## src/rtl/bus_arbiter4_rr_if.sv

```systemverilog
// Handshake bundle between the four bus sources and the round-robin arbiter.
// The arbiter side uses the master modport and the sources use the slave modport.
interface bus_arbiter4_rr_if;
    logic [3:0] req;
    logic [3:0] grant;
    logic [1:0] sel;
    logic       bus_en;
    logic       busy;
    logic       preempt;

    modport master (
        input  req,
        output grant,
        output sel,
        output bus_en,
        output busy,
        output preempt
    );

    modport slave (
        output req,
        input  grant,
        input  sel,
        input  bus_en,
        input  busy,
        input  preempt
    );
endinterface

```

## src/rtl/bus_arbiter4_rr.sv

```systemverilog
// Round-robin arbiter for a shared 4-source tri-state line. It bounds how long one
// owner may hold the line and inserts idle turnaround cycles between owners.
module bus_arbiter4_rr #(
    parameter int MAX_HOLD  = 8,
    parameter int TA_CYCLES = 1
) (
    input  logic               clk,
    input  logic               rst,
    bus_arbiter4_rr_if.master  bus
);

    localparam int HOLD_W = (MAX_HOLD > 2) ? $clog2(MAX_HOLD) : 1;
    localparam logic [HOLD_W-1:0] HOLD_LAST = HOLD_W'(MAX_HOLD - 1);
    localparam logic [1:0] TA_LAST = (TA_CYCLES > 0) ? 2'(TA_CYCLES - 1) : 2'd0;

    typedef enum logic [1:0] {
        IDLE  = 2'd0,
        GRANT = 2'd1,
        TURN  = 2'd2
    } state_t;

    state_t            state;
    logic [HOLD_W-1:0] hold_cnt;
    logic [1:0]        ta_cnt;
    logic [1:0]        last_ptr;

    logic [3:0]        grant_q;
    logic [1:0]        sel_q;
    logic              bus_en_q;
    logic              busy_q;
    logic              preempt_q;

    logic [1:0]        winner;
    logic              owner_req;
    logic              hold_expired;

    // Scan starts just after the previous owner, so that owner ranks lowest.
    function automatic logic [1:0] rr_pick(input logic [3:0] r, input logic [1:0] last);
        logic [1:0] cand;
        rr_pick = last;
        for (int k = 4; k >= 1; k--) begin
            cand = last + 2'(k);
            if (r[cand]) rr_pick = cand;
        end
    endfunction

    // NOTE: every signal written in always_comb gets a value on every path,
    // otherwise synthesis infers a latch to hold the missing case.
    always_comb begin
        winner       = rr_pick(bus.req, last_ptr);
        owner_req    = bus.req[sel_q];
        hold_expired = (hold_cnt == HOLD_LAST);
    end

    // NOTE: sequential state uses non-blocking assignments only, so every
    // register samples the values from before the edge regardless of order.
    always_ff @(posedge clk or posedge rst) begin
        if (rst) begin
            state     <= IDLE;
            hold_cnt  <= '0;
            ta_cnt    <= '0;
            last_ptr  <= 2'd3;
            grant_q   <= '0;
            sel_q     <= '0;
            bus_en_q  <= 1'b0;
            busy_q    <= 1'b0;
            preempt_q <= 1'b0;
        end else begin
            preempt_q <= 1'b0;
            case (state)
                IDLE: begin
                    if (|bus.req) begin
                        grant_q  <= 4'b0001 << winner;
                        sel_q    <= winner;
                        bus_en_q <= 1'b1;
                        busy_q   <= 1'b1;
                        hold_cnt <= '0;
                        state    <= GRANT;
                    end
                end

                GRANT: begin
                    if (!owner_req || hold_expired) begin
                        grant_q   <= '0;
                        bus_en_q  <= 1'b0;
                        last_ptr  <= sel_q;
                        // A simultaneous drop of req is an ordinary release.
                        preempt_q <= hold_expired && owner_req;
                        if (TA_CYCLES > 0) begin
                            ta_cnt <= '0;
                            busy_q <= 1'b1;
                            state  <= TURN;
                        end else begin
                            busy_q <= 1'b0;
                            state  <= IDLE;
                        end
                    end else begin
                        hold_cnt <= hold_cnt + 1'b1;
                    end
                end

                TURN: begin
                    if (ta_cnt == TA_LAST) begin
                        busy_q <= 1'b0;
                        state  <= IDLE;
                    end else begin
                        ta_cnt <= ta_cnt + 1'b1;
                    end
                end

                default: begin
                    grant_q  <= '0;
                    bus_en_q <= 1'b0;
                    busy_q   <= 1'b0;
                    state    <= IDLE;
                end
            endcase
        end
    end

    assign bus.grant   = grant_q;
    assign bus.sel     = sel_q;
    assign bus.bus_en  = bus_en_q;
    assign bus.busy    = busy_q;
    assign bus.preempt = preempt_q;

endmodule

```

## src/flat_wrapper.sv

```systemverilog
// flat-port wrapper written by rule: the top's interface ports become plain ports
module bus_arbiter4_rr_flat 
#(
    parameter int MAX_HOLD  = 8,
    parameter int TA_CYCLES = 1
)
  (clk, rst, bus_req, bus_grant, bus_sel, bus_bus_en, bus_busy, bus_preempt);
  bus_arbiter4_rr_if bus_i ();
  input  logic clk;
  input  logic rst;
  input wire logic [$bits(bus_i.req)-1:0] bus_req;
  output wire logic [$bits(bus_i.grant)-1:0] bus_grant;
  output wire logic [$bits(bus_i.sel)-1:0] bus_sel;
  output wire logic [$bits(bus_i.bus_en)-1:0] bus_bus_en;
  output wire logic [$bits(bus_i.busy)-1:0] bus_busy;
  output wire logic [$bits(bus_i.preempt)-1:0] bus_preempt;
  assign bus_i.req = bus_req;
  assign bus_grant = bus_i.grant;
  assign bus_sel = bus_i.sel;
  assign bus_bus_en = bus_i.bus_en;
  assign bus_busy = bus_i.busy;
  assign bus_preempt = bus_i.preempt;
  bus_arbiter4_rr #(.MAX_HOLD(MAX_HOLD), .TA_CYCLES(TA_CYCLES)) u_core (.clk(clk), .rst(rst), .bus(bus_i));
endmodule
```

## config.mk

```make
export PLATFORM = asap7
export DESIGN_NAME = bus_arbiter4_rr_flat
export DESIGN_NICKNAME = d
export VERILOG_FILES = /design/src/rtl/bus_arbiter4_rr_if.sv /design/src/rtl/bus_arbiter4_rr.sv /design/src/flat_wrapper.sv
export SDC_FILE = /design/constraint.sdc
export NUM_CORES = 1
export LEC_CHECK = 0
export BUFFER_PORTS_ARGS = -buffer_cell BUFx3_ASAP7_75t_R
export CAP_MARGIN = 20
export CELL_PAD_IN_SITES_DETAIL_PLACEMENT = 0
export CELL_PAD_IN_SITES_GLOBAL_PLACEMENT = 1
export CORE_AREA = 2 2 8.8 7.7
export CORNER = BC
export CTS_BUF_LIST = BUFx8_ASAP7_75t_R
export DETAILED_ROUTE_END_ITERATION = 7
export DIE_AREA = 0 0 10.8 9.7
export HOLD_SLACK_MARGIN = 5.0
export MAX_ROUTING_LAYER = M5
export PLACE_DENSITY_LB_ADDON = 0.1
export RECOVER_POWER = 25
export SYNTH_ARGS = -nofsm -noshare
export SYNTH_HDL_FRONTEND = slang
export SYNTH_SLANG_ARGS = --single-unit
```

## constraint.sdc

```tcl
# times in ps, capacitances in fF
create_clock -name clk -period 194 [get_ports clk]
set_clock_uncertainty 5 [all_clocks]
set_input_delay 9.7 -clock clk [delete_from_list [all_inputs] [get_ports clk]]
set_output_delay 9.7 -clock clk [all_outputs]
set_load 0.5 [all_outputs]
```

## asap7_excerpts/config.mk

```make
# From asap7/config.mk (excerpt)
# The design's config.mk overrides what is set with ?=.
export DONT_USE_CELLS          = *x1p*_ASAP7* *xp*_ASAP7*
export DONT_USE_CELLS          += SDF* ICG*
export PLACE_DENSITY ?= 0.60
export MIN_ROUTING_LAYER       ?= M2
export MIN_CLK_ROUTING_LAYER   ?= M4
export MAX_ROUTING_LAYER       ?= M7
```

## asap7_excerpts/tech.lef

```lef
# From asap7/lef/asap7_tech_1x_201209.lef (excerpt)
LAYER M1
  TYPE ROUTING ;
  DIRECTION VERTICAL ;
  PITCH 0.036 ;
  WIDTH 0.018 ;
END M1
LAYER M2
  TYPE ROUTING ;
  DIRECTION HORIZONTAL ;
  WIDTH 0.018 ;
  PITCH 0.045 0.036 ;
END M2
LAYER M3
  TYPE ROUTING ;
  DIRECTION VERTICAL ;
  PITCH 0.036 ;
  WIDTH 0.018 ;
END M3
LAYER M4
  TYPE ROUTING ;
  DIRECTION HORIZONTAL ;
  PITCH 0.048 ;
  WIDTH 0.024 ;
END M4
LAYER M5
  TYPE ROUTING ;
  DIRECTION VERTICAL ;
  PITCH 0.048 ;
  WIDTH 0.024 ;
END M5
LAYER M6
  TYPE ROUTING ;
  DIRECTION HORIZONTAL ;
  PITCH 0.064 ;
  WIDTH 0.032 ;
END M6
LAYER M7
  TYPE ROUTING ;
  DIRECTION VERTICAL ;
  PITCH 0.064 ;
  WIDTH 0.032 ;
  TYPE ROUTING ;
  DIRECTION VERTICAL ;
END M7
# From asap7/lef/asap7sc7p5t_28_R_1x_220121a.lef (excerpt)
SITE asap7sc7p5t
  CLASS CORE ;
  SIZE 0.054 BY 0.270 ;
END asap7sc7p5t
```

## asap7_excerpts/setRC.tcl

```tcl
# From asap7/setRC.tcl (excerpt)
# Resistance in kohm and capacitance in fF, per um of wire. Final timing uses extracted values instead.
set_layer_rc -layer M2 -resistance 4.62311E-02 -capacitance 1.84542E-01
set_layer_rc -layer M3 -resistance 3.63251E-02 -capacitance 1.53955E-01
set_layer_rc -layer M4 -resistance 2.03083E-02 -capacitance 1.89434E-01
set_layer_rc -layer M5 -resistance 1.93005E-02 -capacitance 1.71593E-01
set_layer_rc -layer M6 -resistance 1.18619E-02 -capacitance 1.76146E-01
set_layer_rc -layer M7 -resistance 1.25311E-02 -capacitance 1.47030E-01
set_wire_rc -signal -resistance 3.23151E-02 -capacitance 1.73323E-01
set_wire_rc -clock -resistance 5.13971E-02 -capacitance 1.44549E-01
```

## asap7_excerpts/cells.lib

```liberty
/* Parts of the Liberty data used for synthesis and timing (excerpt, values as in the source).
   Cells: for some kinds of gate, the type with the most instances after synthesis of the first run.
   It also covers part of the worst setup path after synthesis of the first run. Delay tables are
   given for some arcs of that path. Units and nominal conditions, the same in each file, are given
   once. Everything else is left out. */
/* asap7/lib/NLDM/asap7sc7p5t_AO_RVT_FF_nldm_211120.lib.gz */
library (asap7sc7p5t_AO_RVT_FF_nldm_211120) {
  delay_model : table_lookup;
  capacitive_load_unit (1,ff);
  leakage_power_unit : "1pW";
  time_unit : "1ps";
  voltage_unit : "1V";
  nom_temperature : 0;
  nom_voltage : 0.77;
  operating_conditions (PVT_0P77V_0C) {
    process : 1;
    temperature : 0;
    voltage : 0.77;
  }
  cell (AO21x1_ASAP7_75t_R) {
    area : 0.08748;
    leakage_power () {
      value : 82.0151;
    }
    pin (Y) {
      direction : output;
      function : "(A1 * A2) + (B)";
      max_capacitance : 46.08;
    }
    pin (A1) {
      direction : input;
      capacitance : 0.620008;
    }
    pin (A2) {
      direction : input;
      capacitance : 0.634173;
    }
    pin (B) {
      direction : input;
      capacitance : 0.634463;
    }
  }
}
/* asap7/lib/NLDM/asap7sc7p5t_INVBUF_RVT_FF_nldm_220122.lib.gz */
library (asap7sc7p5t_INVBUF_RVT_FF_nldm_211120) {
  cell (INVx1_ASAP7_75t_R) {
    area : 0.04374;
    leakage_power () {
      value : 32.6162;
    }
    pin (Y) {
      direction : output;
      function : "!A";
      max_capacitance : 46.08;
    }
    pin (A) {
      direction : input;
      capacitance : 0.683716;
    }
  }
}
/* asap7/lib/NLDM/asap7sc7p5t_OA_RVT_FF_nldm_211120.lib.gz */
library (asap7sc7p5t_OA_RVT_FF_nldm_211120) {
  lu_table_template (delay_template_7x7_x1) {
    variable_1 : input_net_transition;
    variable_2 : total_output_net_capacitance;
  }
  cell (OA21x2_ASAP7_75t_R) {
    area : 0.10206;
    leakage_power () {
      value : 118.393;
    }
    pin (Y) {
      direction : output;
      function : "(A1 * B) + (A2 * B)";
      max_capacitance : 92.16;
      timing () {
        related_pin : "A2";
        timing_sense : positive_unate;
        timing_type : combinational;
        cell_rise (delay_template_7x7_x1) {
          index_1 ("5, 10, 20, 40, 80, 160, 320");
          index_2 ("1.44, 2.88, 5.76, 11.52, 23.04, 46.08, 92.16");
          values ( \
            "15.2143, 17.7537, 22.1247, 30.0631, 45.4002, 75.8248, 136.576", \
            "16.5926, 19.1316, 23.4977, 31.4478, 46.7988, 77.2226, 137.975", \
            "19.3188, 21.8512, 26.2193, 34.1652, 49.5141, 79.9477, 140.704", \
            "23.0486, 25.6471, 30.0836, 38.1596, 53.4996, 83.9296, 144.691", \
            "27.9889, 30.6304, 35.08, 43.1209, 58.5988, 89.0958, 149.844", \
            "34.1235, 36.9987, 41.5767, 49.6588, 64.9275, 95.4723, 156.282", \
            "41.4966, 44.7201, 49.645, 57.9895, 73.3779, 103.632, 164.604" \
          );
        }
      }
    }
    pin (A1) {
      direction : input;
      capacitance : 0.618357;
    }
    pin (A2) {
      direction : input;
      capacitance : 0.64849;
    }
    pin (B) {
      direction : input;
      capacitance : 0.636321;
    }
  }
}
/* asap7/lib/NLDM/asap7sc7p5t_SIMPLE_RVT_FF_nldm_211120.lib.gz */
library (asap7sc7p5t_SIMPLE_RVT_FF_nldm_250407) {
  lu_table_template (delay_template_7x7) {
    variable_1 : input_net_transition;
    variable_2 : total_output_net_capacitance;
  }
  cell (AND2x2_ASAP7_75t_R) {
    area : 0.08748;
    pin (Y) {
      direction : output;
      function : "(A * B)";
      max_capacitance : 92.16;
      timing () {
        related_pin : "A";
        timing_sense : positive_unate;
        timing_type : combinational;
        cell_fall (delay_template_7x7) {
          index_1 ("5, 10, 20, 40, 80, 160, 320");
          index_2 ("1.44, 2.88, 5.76, 11.52, 23.04, 46.08, 92.16");
          values ( \
            "14.7889, 17.0451, 20.8803, 27.86, 41.3652, 68.1907, 121.715", \
            "16.4898, 18.7461, 22.5859, 29.5735, 43.0813, 69.8785, 123.438", \
            "19.8157, 22.0731, 25.917, 32.9184, 46.4411, 73.2667, 126.787", \
            "25.0816, 27.4386, 31.3662, 38.4146, 51.9648, 78.7589, 132.277", \
            "32.54, 35.0937, 39.1746, 46.3279, 59.9448, 86.7175, 140.217", \
            "43.3031, 46.1448, 50.5439, 57.8752, 71.442, 98.2539, 151.8", \
            "59.4116, 62.6412, 67.507, 75.2738, 89.032, 115.719, 169.205" \
          );
        }
      }
    }
    pin (A) {
      direction : input;
      capacitance : 0.565527;
    }
    pin (B) {
      direction : input;
      capacitance : 0.577011;
    }
  }
  cell (NAND2x1_ASAP7_75t_R) {
    area : 0.08748;
    cell_leakage_power : 73.0228;
    leakage_power () {
      value : 73.0228;
    }
    pin (Y) {
      direction : output;
      function : "(!A) + (!B)";
      max_capacitance : 46.08;
    }
    pin (A) {
      direction : input;
      capacitance : 1.07898;
    }
    pin (B) {
      direction : input;
      capacitance : 1.08055;
    }
  }
}
/* asap7/lib/NLDM/asap7sc7p5t_SEQ_RVT_FF_nldm_220123.lib */
library (asap7sc7p5t_SEQ_RVT_FF_nldm_220123) {
  cell (DFFASRHQNx1_ASAP7_75t_R) {
    area : 0.37908;
    leakage_power () {
      value : 190.671;
    }
    pin (QN) {
      direction : output;
      function : "IQN";
      max_capacitance : 46.08;
    }
    pin (CLK) {
      direction : input;
      capacitance : 0.503152;
    }
    pin (D) {
      direction : input;
      capacitance : 0.623429;
    }
    pin (RESETN) {
      direction : input;
      capacitance : 0.802909;
    }
    pin (SETN) {
      direction : input;
      capacitance : 1.16446;
    }
    ff (IQN,IQNN) {
      clear : "!SETN";
      clocked_on : "CLK";
      next_state : "!D";
      preset : "!RESETN";
    }
  }
}
```

Word level (Yosys, flattened, before mapping)
Index checks and enable logic that the tools add are counted.

Add/subtract/negate cells: 5. Order comparisons: 4. Equal/unequal tests: 8. Shifts and indexed selects: 1. Multiplexer cells: 32. Bitwise operators: 1. Reduce and logical (&&, ||, !) cells: 14.

Operators by type and width (number): $mux 2 (8); $lt 2x3->1 const B (4); $pmux 4 s3 (1); $reduce_and 3->1 (4); $mux 1 (10); $bmux 1 s2 (4); $mux 4 (2); $mux 3 (2); $ne 2x1->1 const B (3); $pmux 1 s3 (2); $pmux 2 s3 (1); $pmux 3 s2 (1); $add 2x1->2 const B (2); $add 2x2->2 const B (2); $logic_not 2->1 (2); $ne 2x2->1 const B (2); $pmux 2 s2 (1); $reduce_and 2->1 (2); $reduce_bool 2->1 (2); $reduce_or 4->1 (1); $shl 1x2->4 const A (1); $add 3x1->3 const B (1); $eq 3x3->1 const B (1); $eq 2x1->1 const B (1); other kinds (5) (5).

Register bits after elaboration: 18. Input bits: 6. Output and inout port bits: 9. Word-level logic and storage cells: 74.

Longest topological paths before layout
Gate-level depths: netlist of the first run.

Depth after elaboration: 9. Depth in mapped cells: 7. Gate-level depth less buffers: 6.

Worst setup path after synthesis of the first run
Ideal clock, no wire load.

Path type: reg-to-reg. Start: register u_core.sel_q[1], in the netlist u_core.bus.sel[1]. End: register u_core.grant_q[0], in the netlist u_core.bus.grant[0]. Library setup time: 14.7 ps. Arrival time: 173.4 ps. Required time: 174.3 ps. Setup slack: 1.0 ps. Stages on the path, launching flop included: 7. Buffers on the path: 0. Period minus slack after synthesis: 193.0 ps. Path through: DFFASRHQNx1 > AND2x2 > AO21x1 > AO22x2 > AO21x1 > INVx1 > OA21x2.

Word-level cells in the longest chain between the ends: 6.

RTL lines: from (decl) (line bus_arbiter4_rr.sv:28) `logic [1:0] sel_q;`; from (signal assigned) (line bus_arbiter4_rr.sv:74) `sel_q <= winner;`; $bmux 1 s2 (line bus_arbiter4_rr.sv:51) `owner_req = bus.req[sel_q];`; $mux 1 (not written as such) (line bus_arbiter4_rr.sv:51); $logic_not 1->1 (line bus_arbiter4_rr.sv:83) `if (!owner_req || hold_expired) begin`; $logic_or 1x1->1 (line bus_arbiter4_rr.sv:83); $ne 2x1->1 (no line); $reduce_and 3->1 (no line); to (signal assigned) (line bus_arbiter4_rr.sv:73) `grant_q <= 4'b0001 << winner;`; to (decl) (line bus_arbiter4_rr.sv:27) `logic [3:0] grant_q;`.

No other way between the ends. The select of a mux whose other input is x is not followed. A chain may end at the register's enable or synchronous reset.

Final worst setup path of the first run
Start: register u_core.sel_q[1], in the netlist u_core.bus.sel[1]. End: register u_core.hold_cnt[1].

Word-level cells in the longest chain between the ends: 6.

RTL lines: $bmux 1 s2 (line bus_arbiter4_rr.sv:51); $mux 1 (not written as such) (line bus_arbiter4_rr.sv:51); $logic_not 1->1 (line bus_arbiter4_rr.sv:83); $logic_or 1x1->1 (line bus_arbiter4_rr.sv:83); $ne 2x2->1 (no line); $reduce_and 3->1 (no line); to (signal assigned) (line bus_arbiter4_rr.sv:98) `hold_cnt <= hold_cnt + 1'b1;`; to (decl) (line bus_arbiter4_rr.sv:23) `logic [HOLD_W-1:0] hold_cnt;`.

No other way between the ends. The select of a mux whose other input is x is not followed.

Use of the excerpt's cells after synthesis of the first run
Cells by type: DFFASRHQNx1 (number 18, area of all instances 6.823 µm²); INVx1 (number 18, area of all instances 0.787 µm²); OA21x2 (number 11, area of all instances 1.123 µm²); AO21x1 (number 9, area of all instances 0.787 µm²); NAND2x1 (number 8, area of all instances 0.700 µm²); AND2x2 (number 6, area of all instances 0.525 µm²); types not in the excerpt (19) (number 40, area of all instances 4.097 µm²); total (number 110, area of all instances 14.842 µm²).

Cell delays on the worst setup path before layout of the first run
Ideal clock, no wire load.

Path type: reg-to-reg. Launch clock arrival: 0.0 ps.

Arcs: DFFASRHQNx1 (arc CLK->QN, edges rise->fall, slew at the input 0.0 ps, output load 4.52 fF, cell delay 50.7 ps); AND2x2 (arc A->Y, edges fall->fall, slew at the input 34.6 ps, output load 0.63 fF, cell delay 22.4 ps); AO21x1 (arc B->Y, edges fall->fall, slew at the input 6.3 ps, output load 1.67 fF, cell delay 18.1 ps); AO22x2 (arc A1->Y, edges fall->fall, slew at the input 11.7 ps, output load 3.90 fF, cell delay 24.9 ps); AO21x1 (arc A2->Y, edges fall->fall, slew at the input 14.3 ps, output load 3.71 fF, cell delay 24.0 ps); INVx1 (arc A->Y, edges fall->rise, slew at the input 21.2 ps, output load 2.59 fF, cell delay 15.5 ps); OA21x2 (arc A2->Y, edges rise->rise, slew at the input 20.1 ps, output load 0.62 fF, cell delay 17.9 ps).

Arrival time: 173.4 ps. Required time: 174.3 ps. Setup slack: 1.0 ps.

==> results.md, run 1 <==
- 15 I/O pins were placed.
- The synthesized netlist devotes 0% of its cell area to XOR and XNOR gates.
- The number of nets in the final layout is 163.
- At the worst endpoint, the arrival time is 203 ps.
- The simple logic cell fraction of the synthesized area is 19.1%.
- The multi-input combinational cell area is 6.82 um2.
- After layout, the worst path uses 96.5% of the clock period.
- By startpoint and endpoint, the worst setup path is classified as flop to flop.
- For this configuration, the core starts out at a cell density of 41.0%.
- The maximum number of buffers from clock root to sink is 2.
- The total chip power is 0.887 mW.
- In the layout the commonest cells are 24 x BUFx3, 18 x DFFASRHQNx1, 18 x TIEHIx1, 17 x INVx1, 11 x OA21x2.
- A synthesized cell averages 0.135 um2.
- The DRC violation count after routing is 0.
- After synthesis the cells add up to 14.8 um2.
- The max-slew violation total from the final report is 0.
- The library cell used most frequently in the layout, excluding fill and tap cells, is BUFx3.
- Summed over all nets, the switching power comes to 0.314 mW.
- The routability congestion estimate is 0.562.
- The number of buffer cells added on primary ports is 14.
- The post-detailed-route count of antenna-violating nets is 0.
- The total global-route track usage is 4.41%.
- The area fraction in compound gates after synthesis is 26.9%.
- The hold path endpoint is u_core.bus.sel[1].
- Adding up every negative setup slack in the final design gives 0 ps.
- Relative to the synthesized area, the layout overhead comes to 32.1%.
- TritonCTS created 3 clock buffers.
- Registers take 6.82 um2.
- STA classifies the critical path endpoint as a flop.
- The die is 10.8 um wide.
- The die covers 105 um2.
- The CTS tree is done.
- After layout, the worst setup slack is 6.86 ps.
- Clock tree synthesis found a total of 18 sinks.
- The worst hold path begins at bus_req[3].
- The clock network burns 15.7% of the power.
- The core region is 36.2 um2.
- Measured against its own limit, the worst slew margin works out to 80.4%.
- After global routing the overflow that remains totals 0.
- The number of setup buffers added after CTS is 0.
- Detailed routing inserted a total of 1073 vias.
- After clock tree synthesis, the clock-pin slew on the worst setup and hold paths is 11 ps.
- The detailed router finished its first iteration with 32 violations.
- Cell internal power was estimated by the tool at 0.573 mW.
- The tree is rooted in a BUFx8.
- The run finished with clean final reports.
- The cell depth of the worst flop-to-flop path is 7.
- In this run, flip-flops and latches consume 29.3% of the power.
- The vertical die dimension is 9.70 um.
- In this run the critical register-to-register path is launched from u_core.bus.sel[1].
- The worst-case IR drop observed on VDD is 10.1 mV.
- Of all nets on the critical path, the largest fanout is 4.
- The pin count of the biggest net entering global routing is 19.
- The placement-stage worst setup slack is 6.16 ps.
- The floorplan has 20 rows.
- The setup check on the worst reg-to-reg path leaves a slack of 7 ps.
- After detailed routing, the average wire length per cell comes to 1.40 um.
- The fill cell instance count of the final layout is 197.
- Counting I/O delays and the setup requirement, the final critical path takes 187 ps.
- The count of maximum capacitance violations is 0.
- 0 antenna diodes ended up in the layout.
- The largest family of logic cells by synthesized area is compound AO/OA/AOI/OAI gates.
- The part of the power in combinational logic is 55.0%.
- The estimated wirelength of the detail-placed design is 223 um.
- Data on the critical path is required at its endpoint by 209 ps.
- Based on the critical path, the design can be clocked at up to 5.34 GHz.
- The cell depth of the worst hold path is 4.
- Setup repair after global routing left no endpoint under its margin.
- The number of library cell types mapped by synthesis is 25.
- In this run, synthesis produced a sequential element count of 18.
- The sequential fraction of the synthesis area is 46.0%.
- The count of TritonRoute iterations in the first routing pass is 3.
- Setup violations remaining at the end of the flow were counted as 0.
- The final routed wirelength across all metal layers is 274 um.
- CTS built an H-tree with a depth of 1.
- The power density relative to cell area is 45200 nW/um2.
- The total number of yosys warnings is 1.
- At the pin with the least slew margin, the transition time is 62.7 ps.
- The via count of the first global-routing pass came to 1012.
- The share of layout cells above drive strength 1 is 37.2%.
- Net switching is 35.4% of the power.
- The routed design uses 127 um of M3 wire.
- The worst setup path is launched from a flop.
- The worst register-to-register path ends at u_core.hold_cnt[1].
- Of the total synthesized cell area, the portion taken by full adders, half adders and majority gates is 0%.
- The clock latency at the later pin of the worst-skew pair is 34 ps.
- In the detailed route, the total length drawn on M4 is 18 um.
- The first-pass GRT wire length is 457 um.
- Dividing the detail-routed via count by the number of cells gives 5.47.
- The cell count after synthesis came out at 110.
- Summed over all cells, the static leakage comes to 9.57 nW.
- The M2 routed wirelength after detailed routing is 114 um.
- The worst hold path belongs to the class primary input to flop.
- The final hold violation count came to 0.
[metrics by stage]
step	instance area, um2	std cells	util (%)	hold slack, ps
after floorplan	15.6	127	-	15.6
after global placement	18.8	190	51.9	24.0
after detailed placement	18.8	190	51.9	24.2
after CTS	19.6	196	54.3	5.67
after global routing	19.6	196	54.2	8.05
final	19.6	196	54.2	5.91
[registers in the layout, indices dropped and copies added, names as in the netlist]
register and flops:
u_core.bus.sel 2, u_core.last_ptr 2, u_core.bus.busy 1, u_core.bus.grant 4
u_core.hold_cnt 3, u_core.bus.bus_en 1, u_core.bus.preempt 1, u_core.state 2
u_core.ta_cnt 2
[how the worst max path moves through the flow]
stage / end / cells after the start / from / slack, ps
detailed placement: u_core.bus.grant[0] / 6 / u_core.bus.sel[1] / 6
global route: u_core.hold_cnt[1] / 7 / u_core.bus.sel[1] / 2
CTS: u_core.bus.grant[0] / 6 / u_core.bus.sel[1] / 3
floorplan: u_core.bus.grant[0] / 6 / u_core.bus.sel[1] / 1
global placement: u_core.bus.grant[3] / 6 / u_core.bus.sel[1] / 8
finish: u_core.hold_cnt[1] / 7 / u_core.bus.sel[1] / 7
[synthesized netlist by cell type]
| cell | instances | share of area [%] |
|---|---|---|
| DFFASRHQNx1 | 18 | 46 |
| INVx1 | 18 | 5.3 |
| OA21x2 | 11 | 7.6 |
| AO21x1 | 9 | 5.3 |
| NAND2x1 | 8 | 4.7 |
| AND2x2 | 6 | 3.5 |
| AND3x1 | 6 | 3.5 |
| OAI21x1 | 6 | 4.7 |
| NOR2x1 | 5 | 2.9 |
| AO32x1 | 3 | 2.4 |
| OR3x1 | 3 | 1.8 |
| BUFx3 | 2 | 1.2 |
| INVx2 | 2 | 0.79 |
| OR2x2 | 2 | 1.2 |
| AO21x2 | 1 | 0.69 |
| AO221x1 | 1 | 0.98 |
| AO22x1 | 1 | 0.88 |
| AO22x2 | 1 | 0.98 |
| AOI211x1 | 1 | 1.2 |
| AOI21x1 | 1 | 0.79 |
| BUFx2 | 1 | 0.49 |
| OA31x2 | 1 | 1.5 |
| OR3x2 | 1 | 0.69 |
| OR4x1 | 1 | 0.69 |
| TIEHIx1 | 1 | 0.29 |
[cell type report]
cell class                      instances  area share (%)
Multi-Input combinational cell         68            34.8
Timing Repair Buffer                   28            12.2
Clock buffer                            4            3.57
Sequential cell                        18            34.8
Tap cell                               40            5.95
Tie cell                               18            4.01
Inverter                               20            4.68
[cell families (layout without fill, tap and decap cells)]
kind of cell,Yosys count,after routing
AOI/OAI and AO/OA,36,36
other,1,18
buffers and inverters,23,52
and+or+nand+nor,32,32
DFF,18,18
[worst max-delay path, cell delays in order (launching register included)]
cell	delay [ps]
DFFASRHQNx1	50
AND2x2	21
AO21x1	18
AO22x2	23
BUFx3	16
NAND2x1	9
OR3x1	14
AND3x1	17
[power by group through the flow]
stage	logic [mW]	registers (mW)	clock network [mW]
2_1_floorplan	0.357	0.272	0
3_3_place_gp	0.483	0.263	0
3_5_place_dp	0.487	0.264	0
4_1_cts	0.490	0.261	0.142
5_1_grt	0.512	0.264	0.145
6_report	0.487	0.260	0.139
[routing by layer]
metal	track usage, %	vias to the layer above	share of wire [%]
M7	-	-	0
M6	-	0	0
M5	1.50	0	5.1
M4	1.89	9	6.6
M3	6.10	29	46
M2	7.21	596	42
M1	-	439	-
[what timing repair did]
| item | 4_1_cts | 5_1_grt |
|---|---|---|
| resized for setup | 0 | 1 |
| setup endpoints to repair | 0 | 4 |
| hold buffers | 2 | 0 |
| hold endpoints to repair | 18 | 0 |
(Power assumes the default switching activity.)
==> run 2, diff against run 1 <==
==> constraint.sdc (replaced) <==
# times in ps, capacitances in fF
create_clock -name clk -period 194 [get_ports clk]
set_clock_uncertainty 5 [all_clocks]
set_input_delay 19.4 -clock clk [delete_from_list [all_inputs] [get_ports clk]]
set_output_delay 19.4 -clock clk [all_outputs]
set_load 0.5 [all_outputs]
==> run 2 against run 1 <==
  * Clock power about the same
  * Setup slack improved by 0.92 ps
  * Power decreased by 0.10%
  * Global-route usage decreased by 0.085 points
  * Largest cell class unchanged
  * Largest power group unchanged
==> results.md, run 2 (synthesized netlist as in run 1, its figures left out) <==
- The flow ran to the end, and the final reports show no timing, DRC or antenna violations.
- The worst slew margin relative to its limit is 73.5%.
- The multi-input combinational cells in the finished layout cover a total of 6.82 um2.
- The post-detailed-route count of antenna-violating nets is 0.
- The count of maximum capacitance violations is 0.
- The layout has 203 filler cells.
- The share of layout cells above drive strength 1 is 36.8%.
- The placement-stage worst setup slack is 5.54 ps.
- The shortest clock period the worst path allows after layout is 186 ps.
- The core region is 36.2 um2.
- For this run, the top clock speed supported by timing is 5.37 GHz.
- After floorplanning, the core was divided into 20 placement rows.
- The clock root buffer is BUFx8.
- Relative to the synthesized area, the layout overhead comes to 31.7%.
- The count of routing violations after the opening detailed-route iteration is 5.
- In this run, CTS created clock tree buffers numbering 3.
- The pin count of the biggest net entering global routing is 14.
- The wire length per cell after detailed routing is 1.39 um.
- The worst setup path is of the flop to flop kind.
- The largest voltage drop on the vdd net is 9.25 mV.
- The library cell used most frequently in the layout, excluding fill and tap cells, is BUFx3.
- The max-slew violation total from the final report is 0.
- The arrival time of data at the critical path endpoint is 201 ps.
- The I/O pin count is 15.
- The floorplan step set the die width to 10.8 um.
- Of all nets on the critical path, the largest fanout is 4.
- The repair_antennas step left the layout with diodes totalling 0.
- The CTS clock-pin slew for the worst setup and hold paths is 11 ps.
- The count of TritonRoute iterations in the first routing pass is 2.
- The register with the most flip-flops in the layout has 4 of them.
- The clock net sink count is 18.
- The kind of end point of the critical path is a flop.
- Setup repair after global routing left no endpoint under its margin.
- The startpoint identified for the worst register-to-register timing path is u_core.bus.sel[1].
- The type of the worst min-delay path is primary input to asynchronous set/reset pin.
- Input and output buffers added on the ports amount to 14.
- At the end of routability-driven placement, the weighted congestion stood at 0.560.
- The transition time at the pin with the least slew margin is 84.8 ps.
- Leaving out fill and tap cells, the most frequent cells in the layout are 25 x BUFx3, 18 x DFFASRHQNx1, 18 x TIEHIx1, 17 x INVx1, 11 x OA21x2.
- The number of cells on the worst reg-to-reg path is 7.
- The kind of launch point of the worst setup path is a flop.
- The flop-to-flop setup slack is 8 ps.
- After legalization and detailed placement, the total HPWL measured 225 um.
- Setup violations remaining at the end of the flow were counted as 0.
- The total global-route track usage is 4.32%.
- CTS built an H-tree with a depth of 1.
- The maximum number of buffers from clock root to sink is 2.
- For this configuration, the core starts out at a cell density of 41.0%.
- The analysis attributes to cell leakage a power of 9.55 nW.
- The vertical die dimension is 9.70 um.
- Summing all flip-flop and latch instances after layout gives 6.82 um2.
- Traced cell by cell, the critical path runs through AND2x2, AO21x1, AO22x2, BUFx3, NAND2x1, OR3x1, AND3x1.
- The post-CTS setup buffer count is 0.
- For this run, the slowest stage of the critical path takes 50 ps.
- The total global routing overflow is 0.
- The number of nets in the final layout is 162.
- The first-pass GRT wire length is 454 um.
- The final routed wirelength across all metal layers is 272 um.
- The setup total negative slack is 0 ps.
- Dividing the detail-routed via count by the number of cells gives 5.55.
- The die covers 105 um2.
- The power density relative to cell area is 45300 nW/um2.
- Setup slack on the critical path of the routed design comes to 7.78 ps.
- The cell with the largest stage delay on the worst path is DFFASRHQNx1.
- The final hold violation count came to 0.
- The endpoint of the worst-slack reg-to-reg timing path is u_core.hold_cnt[1].
- The DRC violation count after routing is 0.
- The worst path uses 96.0% of the clock period.
- The via count of the first global-routing pass is 1038.
- At the later pin of the worst-skew pair, clock insertion delay measures 34 ps.
- The required time of the worst setup path is 209 ps.
- Across all layers, the routed design uses 1083 vias.
- TritonCTS built the clock tree.
==> run 2: cell types whose count changed in the layout (fill, tap and decap cells not counted) <==
cell / before / now
BUFx2: 4 / 2
BUFx3: 24 / 25
==> run 2: metrics by stage <==
| stage | utilization, % | area (um2) | hold slack (ps) | cells | total power, mW |
|---|---|---|---|---|---|
| floorplan | - | 15.6 | 25.3 | 127 | 0.629 |
| global placement | 51.9 | 18.8 | 32.9 | 190 | 0.746 |
| detailed placement | 51.9 | 18.8 | 34.2 | 190 | 0.750 |
| CTS | 54.1 | 19.6 | 10.4 | 195 | 0.891 |
| global route | 54.1 | 19.6 | 12.0 | 195 | 0.922 |
| finish | 54.1 | 19.6 | 9.47 | 195 | 0.886 |
==> run 2: layer usage <==
metal  vias to the layer above  share of wire, %  routed length, um  track usage (%)
M1                         437                 -                  -                -
M2                         597                42                115             7.32
M3                          37                45                123             5.93
M4                          12               7.7                 21             1.69
M5                           0               4.8                 13             1.42
M6                           0                 0                  0                -
M7                           -                 0                  0                -
==> run 2: cell type report <==
type | instances | share of cell area (%)
sequential | 18 | 34.9
multi-input combinational | 68 | 34.9
timing repair buffer | 27 | 11.9
tap | 40 | 5.97
inverter | 20 | 4.70
tie | 18 | 4.03
clock buffer | 4 | 3.58
==> run 2: power breakdown <==
| part | switching, mW | internal [mW] | leakage (nW) |
|---|---|---|---|
| Combinational | 0.219 | 0.266 | 6.91 |
| Clock | 0.0467 | 0.0931 | 0.609 |
| Sequential | 0.0469 | 0.214 | 2.03 |
==> run 2: repair_timing <==
action	CTS	global route
endpoints found under the hold margin	10	0
endpoints found under the setup margin	0	4
hold buffers	1	0
gates resized for setup	0	1
==> run 2: how the worst max path moves through the flow <==
stage | from | end | depth (start not counted)
2_1_floorplan | u_core.bus.sel[1] | u_core.bus.grant[0] | 6
3_3_place_gp | u_core.bus.sel[1] | u_core.bus.grant[1] | 6
4_1_cts | u_core.bus.sel[1] | u_core.bus.grant[2] | 6
6_report | u_core.bus.sel[1] | u_core.hold_cnt[1] | 7
5_1_grt | u_core.bus.sel[1] | u_core.hold_cnt[1] | 7
3_5_place_dp | u_core.bus.sel[1] | u_core.bus.grant[2] | 6
==> run 2: worst max-delay path, delay by kind of cell (launching register included) <==
kind | cells | cell delay, ps
simple gates | 4 | 61
flops | 1 | 50
compound gates | 2 | 40
buf+inv | 1 | 15
==> run 3, diff against run 2 <==
Settings changed: HOLD_SLACK_MARGIN 5.0 to 12.0.
==> run 3 against run 2 <==
  * Clock power is essentially flat
  * Via count increased by 1.4%
  * Utilization grew 0.20 points
  * Largest cell class unchanged
  * Largest power group unchanged
==> results.md, run 3 (synthesized netlist as in run 1, its figures left out) <==
- The first-pass GRT wire length is 458 um.
- In this run the worst path has a maximum fanout of 4.
- The antenna diode count is 0.
- The routed design could run at a clock period as short as 186 ps.
- The run finished with clean final reports.
- Net switching is 35.3% of the power.
- The delay of the slowest critical-path stage is 50 ps.
- Setup repair after global routing left no endpoint under its margin.
- The filler-free cell count of the finished design is 196.
- Timing would allow up to 5.37 GHz.
- For this run, design rule violations remaining after detail routing come to 0.
- Of the total power, registers draw 29.5%.
- Internal power comes to 0.573 mW.
- For this run, global-route usage on M4 was measured as 1.65%.
- The fill cell instance count of the final layout is 201.
- Final hold analysis gives a worst-case slack of 14.6 ps.
- The total CTS buffers is 3.
- The routed length on M3 is 124 um.
- The cell depth of the worst hold path is 4.
- The kind of end point of the critical path is a flop.
- The library cells used most frequently in the layout, excluding fill and tap cells, are 25 x BUFx3, 18 x DFFASRHQNx1, 18 x TIEHIx1, 17 x INVx1, 11 x OA21x2.
- Summing all placed instances gives a cell area of 18.8 um2.
- The startpoint identified for the worst hold timing path is bus_req[3].
- The design draws 0.885 mW.
- The final setup slack of the worst path is 7.63 ps.
- The register with the most flip-flops in the layout has 4 of them.
- The via count of the first global-routing pass is 1042.
- The transition time at the pin with the least slew margin is 84.8 ps.
- The leading cell type in the layout, fill and taps excluded is BUFx3.
- The routability congestion estimate is 0.560.
- For this run, the total global-route usage over all layers was measured as 4.36%.
- The core utilization of the finished layout is 54.3%.
- The CTS clock-pin slew for the worst setup and hold paths is 11 ps.
- In the global route stage, M3 resource usage came out at 6.01%.
- The share of layout cells above drive strength 1 is 37.2%.
- The final layout contains routed wiring with a total length of 274 um.
- No sink is reached through more buffers than the 2 on the longest clock path.
- By startpoint and endpoint, the worst setup path is classified as flop to flop.
- The kind of launch point of the worst setup path is a flop.
- The worst slew margin relative to its limit is 73.5%.
- The estimated wirelength of the detail-placed design is 225 um.
- The power density relative to cell area is 45100 nW/um2.
- The placeable core area is 36.2 um2.
- The largest voltage drop on the vdd net is 9.25 mV.
- The slowest stage of the critical path belongs to the cell DFFASRHQNx1.
- The clock latency at the later pin of the worst-skew pair is 34 ps.
- The final hold violation count was 0.
- The multi-input combinational cell area is 6.82 um2.
- The M2 routed wirelength after detailed routing is 117 um.
- Entering global routing, the biggest net connects 14 pins.
- Measured along the x axis, the die boundary spans 10.8 um.
- Across the run, the number of max-cap violations was 0.
- The floorplan step defined a die boundary enclosing 105 um2.
- The required time of the worst setup path is 209 ps.
- The max-slew violation total from the final report was 0.
- TritonCTS built the clock tree.
- The setup total negative slack is 0 ps.
- The most heavily used metal layer in global routing is M2.
- The area growth from synthesis to layout is 32.2%.
- For this design, the sink count on the clock tree is 18.
- The flop-to-flop setup slack is 8 ps.
- Summing all non-filler instances in the final layout gives an area of 19.6 um2.
- The worst path uses 96.1% of the clock period.
- After global routing the overflow that remains totals 0.
- The count of placed standard cells including taps is 190.
- Of the total power, combinational logic draws 54.8%.
- The count of final setup violators is 0.
- In this run the critical register-to-register path is launched from u_core.bus.sel[1].
- The wire length per cell after detailed routing is 1.40 um.
- The min-delay analysis places its worst path in the category primary input to flop.
- The M4 routed wirelength is 19 um.
- At the placement stage, the worst setup path has a slack of 5.54 ps.
- The floorplan step set the die height to 9.70 um.
- The initial core utilization is 41.0%.
- The first detailed-routing pass took 2 iterations.
- The area used by sequential logic in the layout is 6.82 um2.
- The post-detailed-route count of antenna-violating nets is 0.
- For this block, the via count after detailed routing is 1098.
- During placement, the flow inserted port buffers numbering 14.
- The clock root buffer is BUFx8.
- The hold path endpoint is u_core.bus.sel[1].
- In this run the power spent charging and discharging nets is 0.312 mW.
- The arrival time of data at the critical path endpoint is 201 ps.
- Pin placement for this block handled 15 I/O pins.
- Global routing used 7.39% of the available M2 tracks.
- After detailed routing, the number of vias per cell comes to 5.60.
- In this run the core area contains 20 standard-cell rows.
- The analysis attributes to cell leakage a power of 9.59 nW.
- Walking the worst path, the cells encountered are AND2x2, AO21x1, AO22x2, BUFx3, NAND2x1, OR3x1, AND3x1.
- The number of nets in the final layout is 163.
- The H-tree depth is 1.
- The endpoint of the worst-slack reg-to-reg timing path is u_core.hold_cnt[1].
- The clock network is responsible for 15.7% of the overall power.
- The worst register-to-register path has a depth of 7.
- For this block, the initial DRC count from the detailed router was 2.
-- run 3: cell count changes in the layout (fill, tap and decap cells not counted), sizes merged --
cell and change:
BUF +1
-- run 3: what timing repair did --
action,4_1_cts,5_1_grt
gates resized for setup,0,1
setup buffers,0,0
hold buffers,2,0
endpoints found under the hold margin,10,0
setup endpoints to repair,0,4
-- run 3: worst max-delay path by stage --
stage / startpoint / to / slack (ps) / cells past startpoint
6_report: u_core.bus.sel[1] / u_core.hold_cnt[1] / 8 / 7
4_1_cts: u_core.bus.sel[1] / u_core.bus.grant[2] / 4 / 6
2_1_floorplan: u_core.bus.sel[1] / u_core.bus.grant[0] / 1 / 6
3_3_place_gp: u_core.bus.sel[1] / u_core.bus.grant[1] / 9 / 6
3_5_place_dp: u_core.bus.sel[1] / u_core.bus.grant[2] / 6 / 6
5_1_grt: u_core.bus.sel[1] / u_core.hold_cnt[1] / 3 / 7
-- run 3: layout make-up --
type | instances | area share (%)
timing repair buffer | 28 | 12.3
tap | 40 | 5.94
tie | 18 | 4.01
multi-input combinational | 68 | 34.8
clock buffer | 4 | 3.57
inverter | 20 | 4.68
sequential | 18 | 34.8
-- run 3: per-layer routing --
metal,up-vias,share of wire (%)
M7,-,0
M6,0,0
M5,0,4.7
M4,12,6.9
M3,35,45
M2,612,43
M1,439,-
-- run 3: power groups by stage --
stage                     logic (mW)  registers (mW)  clock network (mW)
after detailed placement       0.485           0.264                   0
after CTS                      0.489           0.261               0.142
after floorplan                0.357           0.272                   0
after global placement         0.483           0.263                   0
final                          0.485           0.261               0.139
after global routing           0.511           0.265               0.147
-- run 3: critical path, delay by kind of cell, from the launching register on --
family | cells | cell delay (ps)
buffers and inverters | 1 | 15
and+or+nand+nor | 4 | 62
AOI/OAI and AO/OA | 2 | 40
DFF | 1 | 50
